<file path="src/rtl/frame_packer.sv">
// Wraps a raw 32-bit word stream into frames: {SYNC, seq} header, 1..MAX_LEN payload
// words, then a {len, csum} trailer. A single output register sits on the m_* side.
module frame_packer #(
   parameter int          DATA_WIDTH = 32,
   parameter int          MAX_LEN    = 256,
   parameter int          TIMEOUT    = 2000,
   parameter logic [15:0] SYNC       = 16'hA55A
) (
   input  logic                  clk,
   input  logic                  rst,
   input  logic                  enable,
   input  logic                  flush,
   input  logic                  s_valid,
   output logic                  s_ready,
   input  logic [DATA_WIDTH-1:0] s_data,
   output logic                  m_valid,
   input  logic                  m_ready,
   output logic [DATA_WIDTH-1:0] m_data,
   output logic [15:0]           frame_cnt,
   output logic                  busy
);

   localparam int             IW        = (TIMEOUT > 1) ? $clog2(TIMEOUT) : 1;
   localparam logic [IW-1:0]  IDLE_LAST = IW'(TIMEOUT - 1);
   localparam logic [15:0]    LEN_LAST  = 16'(MAX_LEN);

   typedef enum logic [1:0] {IDLE, PAY, TRL} state_t;

   state_t                  state_reg, state_next;
   logic                    m_valid_reg, m_valid_next;
   logic [DATA_WIDTH-1:0]   m_data_reg, m_data_next;
   logic [15:0]             len_reg, len_next;
   logic [DATA_WIDTH-1:0]   xor_reg, xor_next;
   logic [IW-1:0]           idle_cnt_reg, idle_cnt_next;
   logic [15:0]             seq_reg, seq_next;
   logic [15:0]             frame_cnt_reg, frame_cnt_next;
   logic                    flush_latch_reg, flush_latch_next;

   logic                    slot_free;
   logic                    accept;
   logic                    flush_pend;
   logic [15:0]             len_inc;

   assign slot_free  = !m_valid_reg || m_ready;
   assign s_ready    = (state_reg == PAY) && slot_free;
   assign accept     = s_ready && s_valid;
   assign flush_pend = flush || flush_latch_reg;
   assign len_inc    = len_reg + 16'd1;

   assign m_valid   = m_valid_reg;
   assign m_data    = m_data_reg;
   assign frame_cnt = frame_cnt_reg;
   assign busy      = (state_reg != IDLE) || m_valid_reg;

   always_ff @(posedge clk) begin
      if (rst) begin
         state_reg       <= IDLE;
         m_valid_reg     <= 1'b0;
         m_data_reg      <= '0;
         len_reg         <= '0;
         xor_reg         <= '0;
         idle_cnt_reg    <= '0;
         seq_reg         <= '0;
         frame_cnt_reg   <= '0;
         flush_latch_reg <= 1'b0;
      end else begin
         state_reg       <= state_next;
         m_valid_reg     <= m_valid_next;
         m_data_reg      <= m_data_next;
         len_reg         <= len_next;
         xor_reg         <= xor_next;
         idle_cnt_reg    <= idle_cnt_next;
         seq_reg         <= seq_next;
         frame_cnt_reg   <= frame_cnt_next;
         flush_latch_reg <= flush_latch_next;
      end
   end

   always_comb begin
      state_next       = state_reg;
      // A word leaving the output register empties it unless something new is loaded.
      m_valid_next     = slot_free ? 1'b0 : m_valid_reg;
      m_data_next      = m_data_reg;
      len_next         = len_reg;
      xor_next         = xor_reg;
      idle_cnt_next    = idle_cnt_reg;
      seq_next         = seq_reg;
      frame_cnt_next   = frame_cnt_reg;
      flush_latch_next = flush_latch_reg;

      case (state_reg)
         IDLE: begin
            if (enable && s_valid && slot_free) begin
               m_valid_next  = 1'b1;
               m_data_next   = {SYNC, seq_reg};
               len_next      = '0;
               xor_next      = '0;
               idle_cnt_next = '0;
               state_next    = PAY;
            end
         end
         PAY: begin
            if (accept) begin
               m_valid_next  = 1'b1;
               m_data_next   = s_data;
               len_next      = len_inc;
               xor_next      = xor_reg ^ s_data;
               idle_cnt_next = '0;
               if ((len_inc == LEN_LAST) || flush_pend) begin
                  state_next       = TRL;
                  flush_latch_next = 1'b0;
               end
            end else if (len_reg != 16'd0) begin
               if (flush_pend) begin
                  state_next       = TRL;
                  flush_latch_next = 1'b0;
               end else if (idle_cnt_reg == IDLE_LAST) begin
                  state_next = TRL;
               end else begin
                  idle_cnt_next = idle_cnt_reg + 1'b1;
               end
            end else if (flush) begin
               // Empty frame: hold the flush until the first payload word lands.
               flush_latch_next = 1'b1;
            end
         end
         TRL: begin
            if (slot_free) begin
               m_valid_next   = 1'b1;
               m_data_next    = {len_reg, xor_reg[31:16] ^ xor_reg[15:0]};
               seq_next       = seq_reg + 16'd1;
               frame_cnt_next = frame_cnt_reg + 16'd1;
               state_next     = IDLE;
            end
         end
         default: state_next = IDLE;
      endcase
   end

endmodule
</file>
<file path="config.mk">
export PLATFORM = asap7
export DESIGN_NAME = frame_packer
export DESIGN_NICKNAME = d
export VERILOG_FILES = /design/src/rtl/frame_packer.sv
export SDC_FILE = /design/constraint.sdc
export NUM_CORES = 1
export LEC_CHECK = 0
export BUFFER_PORTS_ARGS = -buffer_cell BUFx2_ASAP7_75t_R
export CORE_MARGIN = 1
export CORE_UTILIZATION = 65
export CORNER = TC
export CTS_BUF_LIST = BUFx8_ASAP7_75t_R
export DETAILED_ROUTE_END_ITERATION = 7
export GPL_TIMING_DRIVEN = 1
export PLACE_DENSITY = 0.89
export RECOVER_POWER = 100
export SYNTH_ARGS = -nofsm -noshare
export SYNTH_HDL_FRONTEND = slang
export SYNTH_SLANG_ARGS = --single-unit
</file>
<file path="constraint.sdc">
# times in ps, capacitances in fF
create_clock -name clk -period 1003 [get_ports clk]
set_input_delay 150.45 -clock clk [delete_from_list [all_inputs] [get_ports clk]]
set_output_delay 150.45 -clock clk [all_outputs]
set_load 2 [all_outputs]
</file>
==> results of run 1 <==
-- cell usage in the layout, fill, tap and decap left out, types with 26 or more instances in the layout --
cell,n
INVx1,88
NAND2x1,44
AOI21x1,27
DFFHQNx1,127
AND3x1,70
OR3x1,35
BUFx2,90
OR2x2,28
OA211x2,32
OAI21x1,26
AND2x2,31
AO21x1,45
OA21x2,33
-- metrics by stage --
stage | hold slack [ps] | total power (W) | area (sq um) | util, %
final | 58.44 | 0.0004386 | 107.9 | 72.44
after global routing | 61.20 | 0.0004493 | 107.9 | 72.44
after CTS | 59.04 | 0.0004385 | 107.9 | 72.46
after detailed placement | 57.82 | 0.0003163 | 103.8 | 69.68
after global placement | 57.80 | 0.0003141 | 103.8 | 69.68
after floorplan | 55.63 | 0.0002945 | 98.23 | -
-- where the power goes --
| group | switching (W) | internal, W |
|---|---|---|
| Sequential | 0.0000132 | 0.000176 |
| Clock | 0.0000634 | 0.0000634 |
| Combinational | 0.0000653 | 0.0000572 |
| Total | 0.000142 | 0.000297 |
-- final timing paths --
| kind | end | slack (ps) | depth (start not counted) |
|---|---|---|---|
| worst min-delay path | m_data[0]$_SDFFE_PP0P_ | 58 | 1 |
| worst max-delay path | s_ready | 421 | 5 |
| worst max register to register | idle_cnt_reg[10]$_SDFFE_PP0P_ | 494 | 7 |
| worst min register to register | m_data[0]$_SDFFE_PP0P_ | 58 | 1 |
-- layer usage --
metal	vias up	share of wire, %
M5	0	4.1
M1	2794	-
M2	3841	36
M7	-	0
M3	479	50
M4	96	10
M6	0	0
-- logic make-up after synthesis --
group | synth area share, %
AND/OR/NAND/NOR | 23.59
AO/OA/AOI/OAI | 25.81
buffers and inverters | 7.644
flip-flops | 37.70
XOR/XNOR | 5.255
-- worst max-delay path: cells and delay by family, from the launching register on --
| family | cells | cell delay, ps |
|---|---|---|
| simple gates | 1 | 86 |
| buf+inv | 3 | 127 |
| flops | 1 | 115 |
| compound gates | 1 | 37 |
-- area by class of cell --
class / instances / share of cell area, %
inverter: 88 / 3.568
sequential: 127 / 34.32
clock inverter: 15 / 1.081
multi-input combinational: 501 / 49.76
timing repair buffer: 90 / 6.081
clock buffer: 17 / 2.757
tap: 90 / 2.432
==> impl.org, run 1 <==
** Critical path
- The worst register-to-register path begins at state_reg[0]$_SDFFE_PP0P_.
- Largest fanout of any net on the critical path :: 45
- Launching element type of the critical path :: flip-flop
- In this design, the stage delay of the slowest critical-path cell is 115 ps.
- Type of the setup path with the least slack :: reg -> out
- Chain of cells forming the critical path :: INVx1 -> BUFx2 -> AND2x2 -> OA21x2 -> BUFx2
- CP startpoint :: state_reg[0]$_SDFFE_PP0P_
- The most numerous cell type found on the critical path is BUFx2.
- CP endpoint kind :: primary output
- Required time of the worst setup path :: 853 ps
- On the critical path, the stage with the largest delay is an instance of DFFHQNx1.
- Arrival @ worst endpoint :: 431 ps

** Layout
- The multi-input combinational cells in the finished layout cover a total of 53.68 sq um.
- Storage cell area :: 37.03 sq um
- Count of inserted antenna diode cells :: 0
- Fill count :: 708
- The final layout contains 863 nets.
- The post-route netlist has 33.77% of its cells at a drive strength greater than 1.
- Post-Layout Cell Count :: 928
- Relative to the synthesized area, the layout overhead comes to 9.842%.

** Logic synthesis
- By area the synthesized netlist is led by DFFHQNx1, AND3x1, AO21x1, INVx1, NAND2x1.
- Synth Register Bits :: 127
- Summing the sequential cell areas from Yosys gives 37.70% of the chip area.
- Share of synthesized flip-flops with an asynchronous set or reset :: 0%
- DFFHQNx1 takes more of the synthesized area than any other cell.
- Top-count cell post-synth :: DFFHQNx1
- Predominant post-synthesis flop cell :: DFFHQNx1
- Synth Cell Area :: 98.23 sq um
- Synthesis produced a netlist with a net count of 804.
- Averaged over all synthesized cells, the footprint is 0.1282 sq um.
- The number of different library cells used by synthesis comes to 32.
- Share of the synthesized area in the top cell type :: 37.70%
- For this run, the number of Yosys warnings is 1.
- Synth cell count leaders :: DFFHQNx1, INVx1, AND3x1
- After technology mapping, the gate count stands at 766.

** Clock tree
- After clock tree synthesis, the setup repair step added 0 buffers.
- The clock net in this run drives a total of 127 sinks.
- The later pin in the worst-skew pair is clocked with a latency of 63 ps.
- H-tree levels :: 4
- Cts bufs inserted :: 17
- Maximum clock path buffer count :: 2
- In this run, post-CTS repair resized a total of 0 instances.
- Clock-pin transition on the worst setup and hold timing paths :: 17 ps
- CTS tree :: built
- The tree is rooted in a BUFx8.
- Number of hold buffers added after CTS :: 0

** Global route
- For this run the aggregate overflow at the end of global routing stands at 0.
- Via count of the first global-routing pass :: 6,633
- The layer flagged by global routing as most heavily used is M2.
- First-pass GRT wire length :: 3.132 mm
- For this run, global-route usage on M4 was measured as 3.078%.
- GR Layer Usage M2 :: 26.46%
- GR Util All Layers :: 11.62%
- Pin count of the biggest net entering global routing :: 54
- M3 Resource Use GR :: 22.92%

** Routing
- Total via count in the routed design :: 7,210
- DRC violations left :: 0
- In this run the remaining antenna-violating nets after routing total 0.
- Wire length on M3 :: 969 um
- The final layout contains routed wiring with a total length of 1.950 mm.
- M2 Wirelength :: 702 um
- The first detailed-routing pass took 5 iterations.
- After detailed routing, the average wire length per cell comes to 2.101 um.
- After detailed routing, the number of vias per cell comes to 7.769.
- Wire length on M4 :: 197 um
- The detailed router finished its first iteration with 228 violations.

** Timing
- Setup TNS :: 0 ps
- Measured against its own limit, the worst slew margin works out to 17.64%.
- For the pin with the worst max-slew slack, the measured transition is 263.6 ps.
- For this run, the top clock speed supported by timing is 1.719 GHz.
- Setup repair after global routing left no endpoint under its margin.
- Across all setup checks in the final design, the least slack found is 421.2 ps.
- Clock tree skew after final layout :: 4.171 ps
- The final max-slew violation count is 0.
- The worst path uses 58.00% of the clock period.
- Count of final setup violators :: 0
- Final worst path period need :: 581.8 ps
- Hold Vio Cnt, Final :: 0

** Min path
- The worst hold path belongs to the class reg -> reg.
- The startpoint identified for the worst hold timing path is m_data[0]$_SDFFE_PP0P_.

** Floorplanning
- Area of the die :: 204.3 sq um
- Area of the core :: 148.9 sq um
- Initial Utilization :: 65.95%
- After floorplanning, the core was divided into 45 placement rows.
- In this run the vertical extent of the chip is 14.29 um.
- Ports :: 89
- The die is 14.29 um wide.

** Placed design
- Post-DP HPWL :: 1.401 mm
- At the end of routability-driven placement, the weighted congestion stood at 0.5649.
- Timing analysis after detailed placement gives a worst setup slack of 454.1 ps.
- Input and output buffers added on the ports amount to 88.
- Counting tap cells, the placed design contains a total of 896 instances.

** Run status
- The run finished with clean final reports.

** Pwr
- In this run the static leakage power is 96.89 nW.
- Maximum vdd ir drop :: 0.001272 V
- Ratio of total power to cell area :: 4065 nW/um^2

** Flow run
- Across the run, the number of max-cap violations was 0.
(Power assumes the default switching activity.)
==> run 2, diff against run 1 <==
- CORE_UTILIZATION: 65 -> 55
- PLACE_DENSITY: 0.89 -> 0.8
- clock period: 1003 -> 469 ps (I/O delays scaled with it)
==> run 2 against run 1 <==
- combinational power rose by 120%
- critical endpoint is now xor_reg[8]$_SDFFE_PP0P_
- register-to-register slack lost 430 ps
- sequential power up 110%
- highest routed layer unchanged
- die area increased by 16%
- clock-buffer cell count grew 3
- wire length is 3.4% higher
- sequential share of layout area down 0.29 points
- power rose by 120%
- clock skew rose by 0.67 ps
- clock power rose by 120%
- final area is 0.84% higher
==> impl.org, run 2 (same netlist as run 1, synthesis figures left out) <==
** Run status
- The run finished with clean final reports.

** Layout
- The antenna diode count came to 0 (unchanged).
- The area growth from synthesis to layout is 10.76%.
- The final-layout fill cell count is 900 (+27%).
- Post-Layout Cell Count :: 942 (+1.5%)
- Storage cell area :: 37.03 sq um (unchanged)
- The share of final-layout standard cells stronger than drive strength 1 is 34.00% (+0.23 points).
- The area used by multi-input combinational logic is 53.63 sq um (-0.11%).
- The final cell area excluding filler cells is 108.8 sq um (+0.84%).
- Final layout net count :: 870 (+0.81%)
- In the layout the commonest cells are DFFHQNx1, BUFx2, INVx1, AND3x1, AO21x1.
- The library cell used most frequently in the layout, excluding fill and tap cells, is DFFHQNx1.

** Timing
- The count of endpoints failing setup in the final report was 0 (unchanged).
- Maximum clock rate :: 2.477 GHz
- Unrepaired setup endpoints after global routing :: false
- Clock tree skew after final layout :: 4.838 ps (+0.6671 ps)
- Hold Vio Cnt, Final :: 0 (unchanged)
- Max Slew Vio Count :: 0 (unchanged)
- Setup TNS :: 0 ps (unchanged)
- The minimum hold slack was 43.94 ps (-14.51 ps).
- The slew at the pin with the worst max-slew slack is 194.4 ps (-69.20 ps).
- Max-Slew Margin vs Limit :: 39.26% (+22 points)
- The clock period could shrink to 403.7 ps.
- After layout, the worst path uses 86.08% of the clock period.

** Critical path
- Required time of the worst setup path :: 518 ps (-335 ps)
- Critical register-to-register path startpoint :: state_reg[1]$_SDFFE_PP0P_
- The top fanout value on the critical path was 42 (-6.7%).
- CP startpoint :: state_reg[1]$_SDFFE_PP0P_
- Type of the setup path with the least slack :: reg -> reg
- Arrival @ worst endpoint :: 453 ps (+21 ps)
- Launching element type of the critical path :: flip-flop
- CP endpoint kind :: flip-flop

** Pwr
- The share of power burned in registers came to 42.1% (-1.1 points).
- The overall power consumption came to 0.0009493 W (+120%).
- The combinational power share is 28.4% (+0.5 points).
- Net Sw Frac :: 31.23% (-1.1 points)
- The worst supply voltage drop on vdd was 0.002811 V (+120%).
- Clock share of power :: 29.5% (+0.6 points)
- Ratio of total power to cell area :: 8725 nW/um^2 (+110%)
- The internal power summed over all cells is 0.0006527 W (+120%).
- The reported leakage power was 97.90 nW (+1.0%).
- Net Sw Power :: 0.0002965 W (+110%)

** Min path
- Hold path startpoint :: s_data[6]
- The min-delay analysis places its worst path in the category in -> reg.

** Clock tree
- The post-CTS setup-driven buffer insertion count was 0 (unchanged).
- The deepest clock path buffer count is 2 (unchanged).
- CTS tree :: built
- Worst skew pair latency :: 63 ps (about the same)
- The cell sitting at the root of the clock tree is a BUFx8.
- The hold-fix buffer count after cts is 0 (unchanged).
- Cts bufs inserted :: 17 (unchanged)
- The number of sinks handled by clock tree synthesis is 127 (unchanged).
- The maximum level of the CTS H-tree came to 4 (unchanged).
- The clock edge transition at the registers on the reported setup and hold paths came to 17 ps (about the same).
- Post-cts gate resize count :: 0 (unchanged)

** Routing
- Number of design-rule violations left by the first detailed-router iteration :: 205 (-10%)
- The count of unresolved DRC violations after routing came to 0 (unchanged).
- The routed length on M4 came to 207 um (+5.1%).
- Per-cell via count in the routed design :: 7.722 (-0.61%)
- The wire length on M2 came to 695 um (-1.0%).
- The number of antenna-violating nets in the routed design was 0 (unchanged).
- The via count of the routed design came to 7,274 (+0.89%).
- The total routed wirelength was 2.017 mm (+3.4%).
- The number of search-and-repair iterations in the first detailed-routing pass was 4 (-1).
- The M3 wire length was 1.028 mm (+6.1%).
- The average routed wire per standard cell came to 2.141 um (+1.9%).

** Global route
- The largest net degree at the start of global routing was 43 (-20%).
- GR Util All Layers :: 10.58% (-1.0 points)
- The wire length of the first global-routing pass was 3.198 mm (+2.1%).
- The via count of the first global-routing pass was 6,814 (+2.7%).
- Global route overflow :: 0 (unchanged)

** Floorplanning
- Width of the die :: 15.36 um (+7.5%)
- Row count :: 49 (+8.9%)
- The die outline area was 236.0 sq um (+16%).
- Ports :: 89 (unchanged)
- Initial Utilization :: 55.89% (-10 points)
- The floorplan die height was 15.36 um (+7.5%).
- Area of the core :: 175.7 sq um (+18%)

** Placed design
- The number of buffers added on ports came to 88 (unchanged).
- The cell area reported after detailed placement is 104.7 sq um (+0.87%).
- The post-DP HPWL came to 1.477 mm (+5.4%).
- The final weighted congestion in routability-driven placement was 0.5726 (+1.4%).
- Cell Count Post-Placement :: 911 (+1.7%)

** Flow run
- Total of max-cap violations :: 0 (unchanged)
==> run 2: cell count changes in the layout (fill, tap and decap cells not counted), sizes merged <==
cell  delta
INV      -4
BUF     +10
==> run 2: final timing paths <==
| path | endpoint | slack [ps] | depth (start not counted) |
|---|---|---|---|
| max | xor_reg[8]$_SDFFE_PP0P_ | 65 | 6 |
| min reg2reg | idle_cnt_reg[3]$_SDFFE_PP0P_ | 59 | 1 |
| max reg2reg | xor_reg[8]$_SDFFE_PP0P_ | 65 | 6 |
| min | xor_reg[6]$_SDFFE_PP0P_ | 44 | 3 |
==> run 2: per-layer routing <==
| layer | GRT usage [%] | part of all wire [%] |
|---|---|---|
| M2 | 23.26 | 34 |
| M3 | 22.03 | 51 |
| M4 | 2.760 | 10 |
| M5 | 3.295 | 4.2 |
| M6 | 0 | 0 |
| M7 | 0 | 0 |
==> run 2: power groups by stage <==
| stage | Sequential (W) | Combinational, W | Clock, W |
|---|---|---|---|
| floorplan | 0.000406 | 0.000223 | 0 |
| global placement | 0.000410 | 0.000267 | 0 |
| detailed placement | 0.000411 | 0.000270 | 0 |
| CTS | 0.000400 | 0.000271 | 0.000280 |
| global route | 0.000401 | 0.000282 | 0.000291 |
| finish | 0.000400 | 0.000270 | 0.000280 |
==> run 2: final cells by class <==
class	count	area share, %
multi-input combinational	501	49.29
sequential	127	34.04
timing repair buffer	97	6.553
inverter	88	3.538
clock buffer	20	3.216
tap	98	2.627
clock inverter	11	0.7371
==> run 2: worst max-delay path, cell delays in order (launching register included) <==
cell      delay, ps
DFFHQNx1         80
BUFx2            51
OA21x2           34
AND2x2           43
BUFx2            95
AND3x1           42
OA21x2           23
==> run 2: through the flow <==
step           utilization (%)  worst slack (ps)
2_1_floorplan                -             116.8
3_3_place_gp             59.57             86.64
3_5_place_dp             59.57             83.54
4_1_cts                  62.01             87.70
5_1_grt                  61.90             56.94
6_report                 61.90             65.28
==> run 3, diff against run 2 <==
- ABC_AREA: default -> 1
==> run 3 against run 2 <==
- die area is 6.3% higher
- highest routed layer unchanged
- synthesized area is 7.2% higher
- first-iteration DRC count is 0.49% higher
- register-to-register slack worse by 28 ps
- via count is 0.98% higher
- wire length is 0.59% lower
- critical endpoint is now xor_reg[3]$_SDFFE_PP0P_
- largest cell class unchanged
- sequential power is 7.5% lower
- worst setup slack worse by 28 ps
- power is 14% lower
- non-clock buffer count stayed put
- hold slack worse by 3.1 ps
- fmax is 6.4% lower
==> impl.org, run 3 <==
** Logic synthesis
- The area share of the largest cell type after synthesis is 35.17% (-2.5 points).
- Top cells by area in the synthesized netlist :: DFFHQNx1, OA21x2, AOI21x1, NOR2x1, INVx1
- The net count after synthesis came to 896 (+11%).
- The synthesis-stage register bit count is 127 (unchanged).
- The count of warnings emitted by yosys is 1 (unchanged).
- The mean cell area of the mapped netlist was 0.1227 sq um (-4.3%).
- Top cell type by total area after synthesis :: DFFHQNx1
- In the post-synthesis netlist, the cell with the most instances is INVx1.
- Synth cell count leaders :: INVx1, DFFHQNx1, OA21x2
- Cells after Synth :: 858 (+12%)
- Share of synthesized flip-flops with an asynchronous set or reset :: 0% (unchanged)
- Share of the synthesized area in compound gates (AO/OA/AOI/OAI) :: 27.51% (+1.7 points)
- The post-synth design cell area is 105.3 sq um (+7.2%).
- The adder-cell share of the synthesized area was 0% (unchanged).
- Main combinational cell family by area after synthesis :: compound AO/OA/AOI/OAI gates
- Sequential-to-total area share from yosys stat :: 35.17% (-2.5 points)
- Share of the synthesized netlist area taken by xor and xnor gates :: 4.265% (-0.99 points)
- The count of different cell masters after synthesis came to 33 (+3.1%).
- Predominant post-synthesis flop cell :: DFFHQNx1
- The simple-gate share of the synthesized area is 23.75% (+0.16 points).

** Clock tree
- The clock latency on the worst-skew pair is 64 ps (about the same).
- H-tree levels :: 4 (unchanged)
- TritonCTS built the clock tree.
- Post-cts gate resize count :: 0 (unchanged)
- The number of buffers created by CTS is 17 (unchanged).
- Setup Fix Bufs, Post-CTS :: 0 (unchanged)
- Clock-pin transition on the worst setup and hold timing paths :: 15 ps (-2 ps)
- The deepest clock path buffer count is 2 (unchanged).
- Clock sink count :: 127 (unchanged)
- The tree is rooted in a BUFx8.
- Number of hold buffers added after CTS :: 0 (unchanged)

** Global route
- GR Util All Layers :: 10.04% (-0.54 points)
- The fraction of M4 tracks used by global routing is 2.751% (-0.0094 points).
- M3 Resource Use GR :: 21.03% (-1.0 points)
- GR Layer Usage M2 :: 21.94% (-1.3 points)
- First-pass GRT wire length :: 3.229 mm (+0.97%)
- The largest net degree at the start of global routing was 36 (-16%).
- The layer flagged by global routing as most heavily used is M2.
- Via count of the first global-routing pass :: 6,974 (+2.3%)
- Global route overflow :: 0 (unchanged)

** Pwr
- The combinational power share was 21.9% (-6.5 points).
- Portion of total power attributed to sequential cells :: 45.2% (+3.1 points)
- The switching fraction of total power is 28.48% (-2.8 points).
- The reported leakage power was 104.6 nW (+6.8%).
- The power dissipated by switching net loads came to 0.0002333 W (-21%).
- The clock network fraction of total power was 32.9% (+3.4 points).
- The internal power summed over all cells is 0.0005859 W (-10%).
- Maximum vdd ir drop :: 0.002364 V (-16%)
- Ratio of total power to cell area :: 7062 nW/um^2 (-19%)
- Total chip power :: 0.0008193 W (-14%)

** Timing
- Final worst-path cycle share :: 92.00% (+5.9 points)
- The final max-slew violation count was 0 (unchanged).
- The worst slew slack as a fraction of its limit is 26.71% (-13 points).
- Unrepaired setup endpoints after global routing :: false
- Clock tree skew after final layout :: 5.086 ps (+0.2485 ps)
- Setup TNS :: 0 ps (unchanged)
- Hold Vio Cnt, Final :: 0 (unchanged)
- The slew at the pin with the worst max-slew slack is 234.5 ps (+40.17 ps).
- The count of endpoints failing setup in the final report is 0 (unchanged).
- Maximum clock rate :: 2.318 GHz (-6.4%)
- The final period demand of the worst path came to 431.5 ps (+27.75 ps).

** Layout
- Syn-to-layout area delta :: 10.18%
- Share of layout cells above drive strength 1 :: 32.70% (-1.3 points)
- The final-layout fill cell count is 992 (+10%).
- Count of inserted antenna diode cells :: 0 (unchanged)
- Top library cells by usage in the layout, fill and taps aside :: INVx1, DFFHQNx1, OA21x2, BUFx2, NOR2x1
- Final layout net count :: 975 (+12%)
- Leaving out fill and tap cells, the most frequent cell in the layout is INVx1.

** Floorplanning
- Initial Utilization :: 56.64% (+0.75 points)
- Die H :: 15.84 um (+3.1%)
- The number of top-level pins is 89 (unchanged).
- The total core area is 185.9 sq um (+5.8%).
- The number of placement rows is 50 (+2.0%).
- Width of the die :: 15.84 um (+3.1%)
- The die outline area came to 250.8 sq um (+6.3%).

** Routing
- Average detailed-routed wire length per instance :: 1.913 um (-11%)
- The total routed wirelength was 2.005 mm (-0.59%).
- Total via count in the routed design :: 7,345 (+0.98%)
- The mean number of vias per cell came to 7.009 (-9.2%).
- The number of antenna-violating nets in the routed design was 0 (unchanged).
- The number of DRC markers after the initial detailed-route iteration came to 206 (+0.49%).
- DRC violations left :: 0 (unchanged)
- The routed length on M4 is 168 um (-19%).
- Drt first pass iters :: 4 (unchanged)
- M2 Wirelength :: 752 um (+8.2%)
- The M3 wire length came to 1.014 mm (-1.4%).

** Placed design
- The number of buffers added on ports came to 88 (unchanged).
- Post-DP HPWL :: 1.471 mm (-0.40%)
- Gpl congestion :: 0.5505 (-3.9%)

** Critical path
- Launching element type of the critical path :: flip-flop
- Type of the setup path with the least slack :: reg -> reg
- Crit path top cell by count :: NOR2x2
- Arrival @ worst endpoint :: 486 ps (+34 ps)
- Required time of the worst setup path :: 524 ps (+6 ps)
- Traced cell by cell, the critical path runs through INVx1 -> NOR2x2 -> INVx3 -> NOR2x2 -> NAND2x2 -> AND2x4 -> NOR2x2 -> BUFx2 -> AND2x2 -> OAI21x1 -> AOI21x1.
- CP endpoint kind :: flip-flop
- Worst path slowest cell :: BUFx2
- CP peak stage delay :: 71 ps (-23 ps)
- Largest fanout of any net on the critical path :: 25 (-40%)

** Min path
- The min-delay analysis places its worst path in the category in -> reg.

** Flow run
- The max-capacitance violation count was 0 (unchanged).

** Run status
- The flow ran to the end, and the final reports show no timing, DRC or antenna violations.
## run 3: layer usage
metal | up-vias | share of wire [%]
M1 | 2980 | -
M2 | 3963 | 38
M3 | 334 | 51
M4 | 68 | 8.4
M5 | 0 | 3.5
M6 | 0 | 0
M7 | - | 0
## run 3: cell families after synthesis
| family | after synthesis |
|---|---|
| compound gates | 257 |
| xor+xnor | 28 |
| buf+inv | 182 |
| flops | 127 |
| simple gates | 264 |
## run 3: worst max-delay path: cells and delay by family (launching register included)
family	cells	cell delay [ps]
flops	1	61
compound gates	2	27
buf+inv	3	143
simple gates	6	183
## run 3: layout make-up
| cell class | instances | area [sq um] | area share, % |
|---|---|---|---|
| sequential | 127 | 37.03 | 31.92 |
| clock buffer | 20 | 3.499 | 3.016 |
| clock inverter | 10 | 0.5978 | 0.5153 |
| multi-input combinational | 549 | 58.29 | 50.25 |
| inverter | 145 | 6.430 | 5.542 |
| tap | 100 | 2.916 | 2.514 |
| timing repair buffer | 97 | 7.246 | 6.246 |
## run 3: final timing paths
check                                     from  slack (ps)  depth (start not counted)                      endpoint
hold / removal                       s_data[1]          41                          3       xor_reg[1]$_SDFFE_PP0P_
setup / recovery     state_reg[1]$_SDFFE_PP0P_          38                         11       xor_reg[3]$_SDFFE_PP0P_
setup reg to reg     state_reg[1]$_SDFFE_PP0P_          38                         11       xor_reg[3]$_SDFFE_PP0P_
hold reg to reg   idle_cnt_reg[9]$_SDFFE_PP0P_          60                          1  idle_cnt_reg[9]$_SDFFE_PP0P_
## run 3: power groups by stage
stage	clock, W	sequential, W	combinational (W)
after floorplan	0	0.000379	0.000156
after global placement	0	0.000380	0.000180
after detailed placement	0	0.000380	0.000181
after CTS	0.000272	0.000370	0.000181
after global routing	0.000280	0.000371	0.000188
final	0.000270	0.000370	0.000179
## run 3: through the flow
stage | std cells | util [%] | setup WS, ps | hold slack [ps] | area (sq um)
final | 1048 | 62.41 | 37.53 | 40.87 | 116.0
after global routing | 1048 | 62.41 | 22.06 | 38.55 | 116.0
after CTS | 1048 | 62.56 | 61.04 | 39.43 | 116.3
after detailed placement | 1018 | 60.36 | 59.50 | 59.65 | 112.2
after global placement | 1018 | 60.36 | 63.51 | 59.55 | 112.2
after floorplan | 858 | - | 160.1 | 56.26 | 105.3
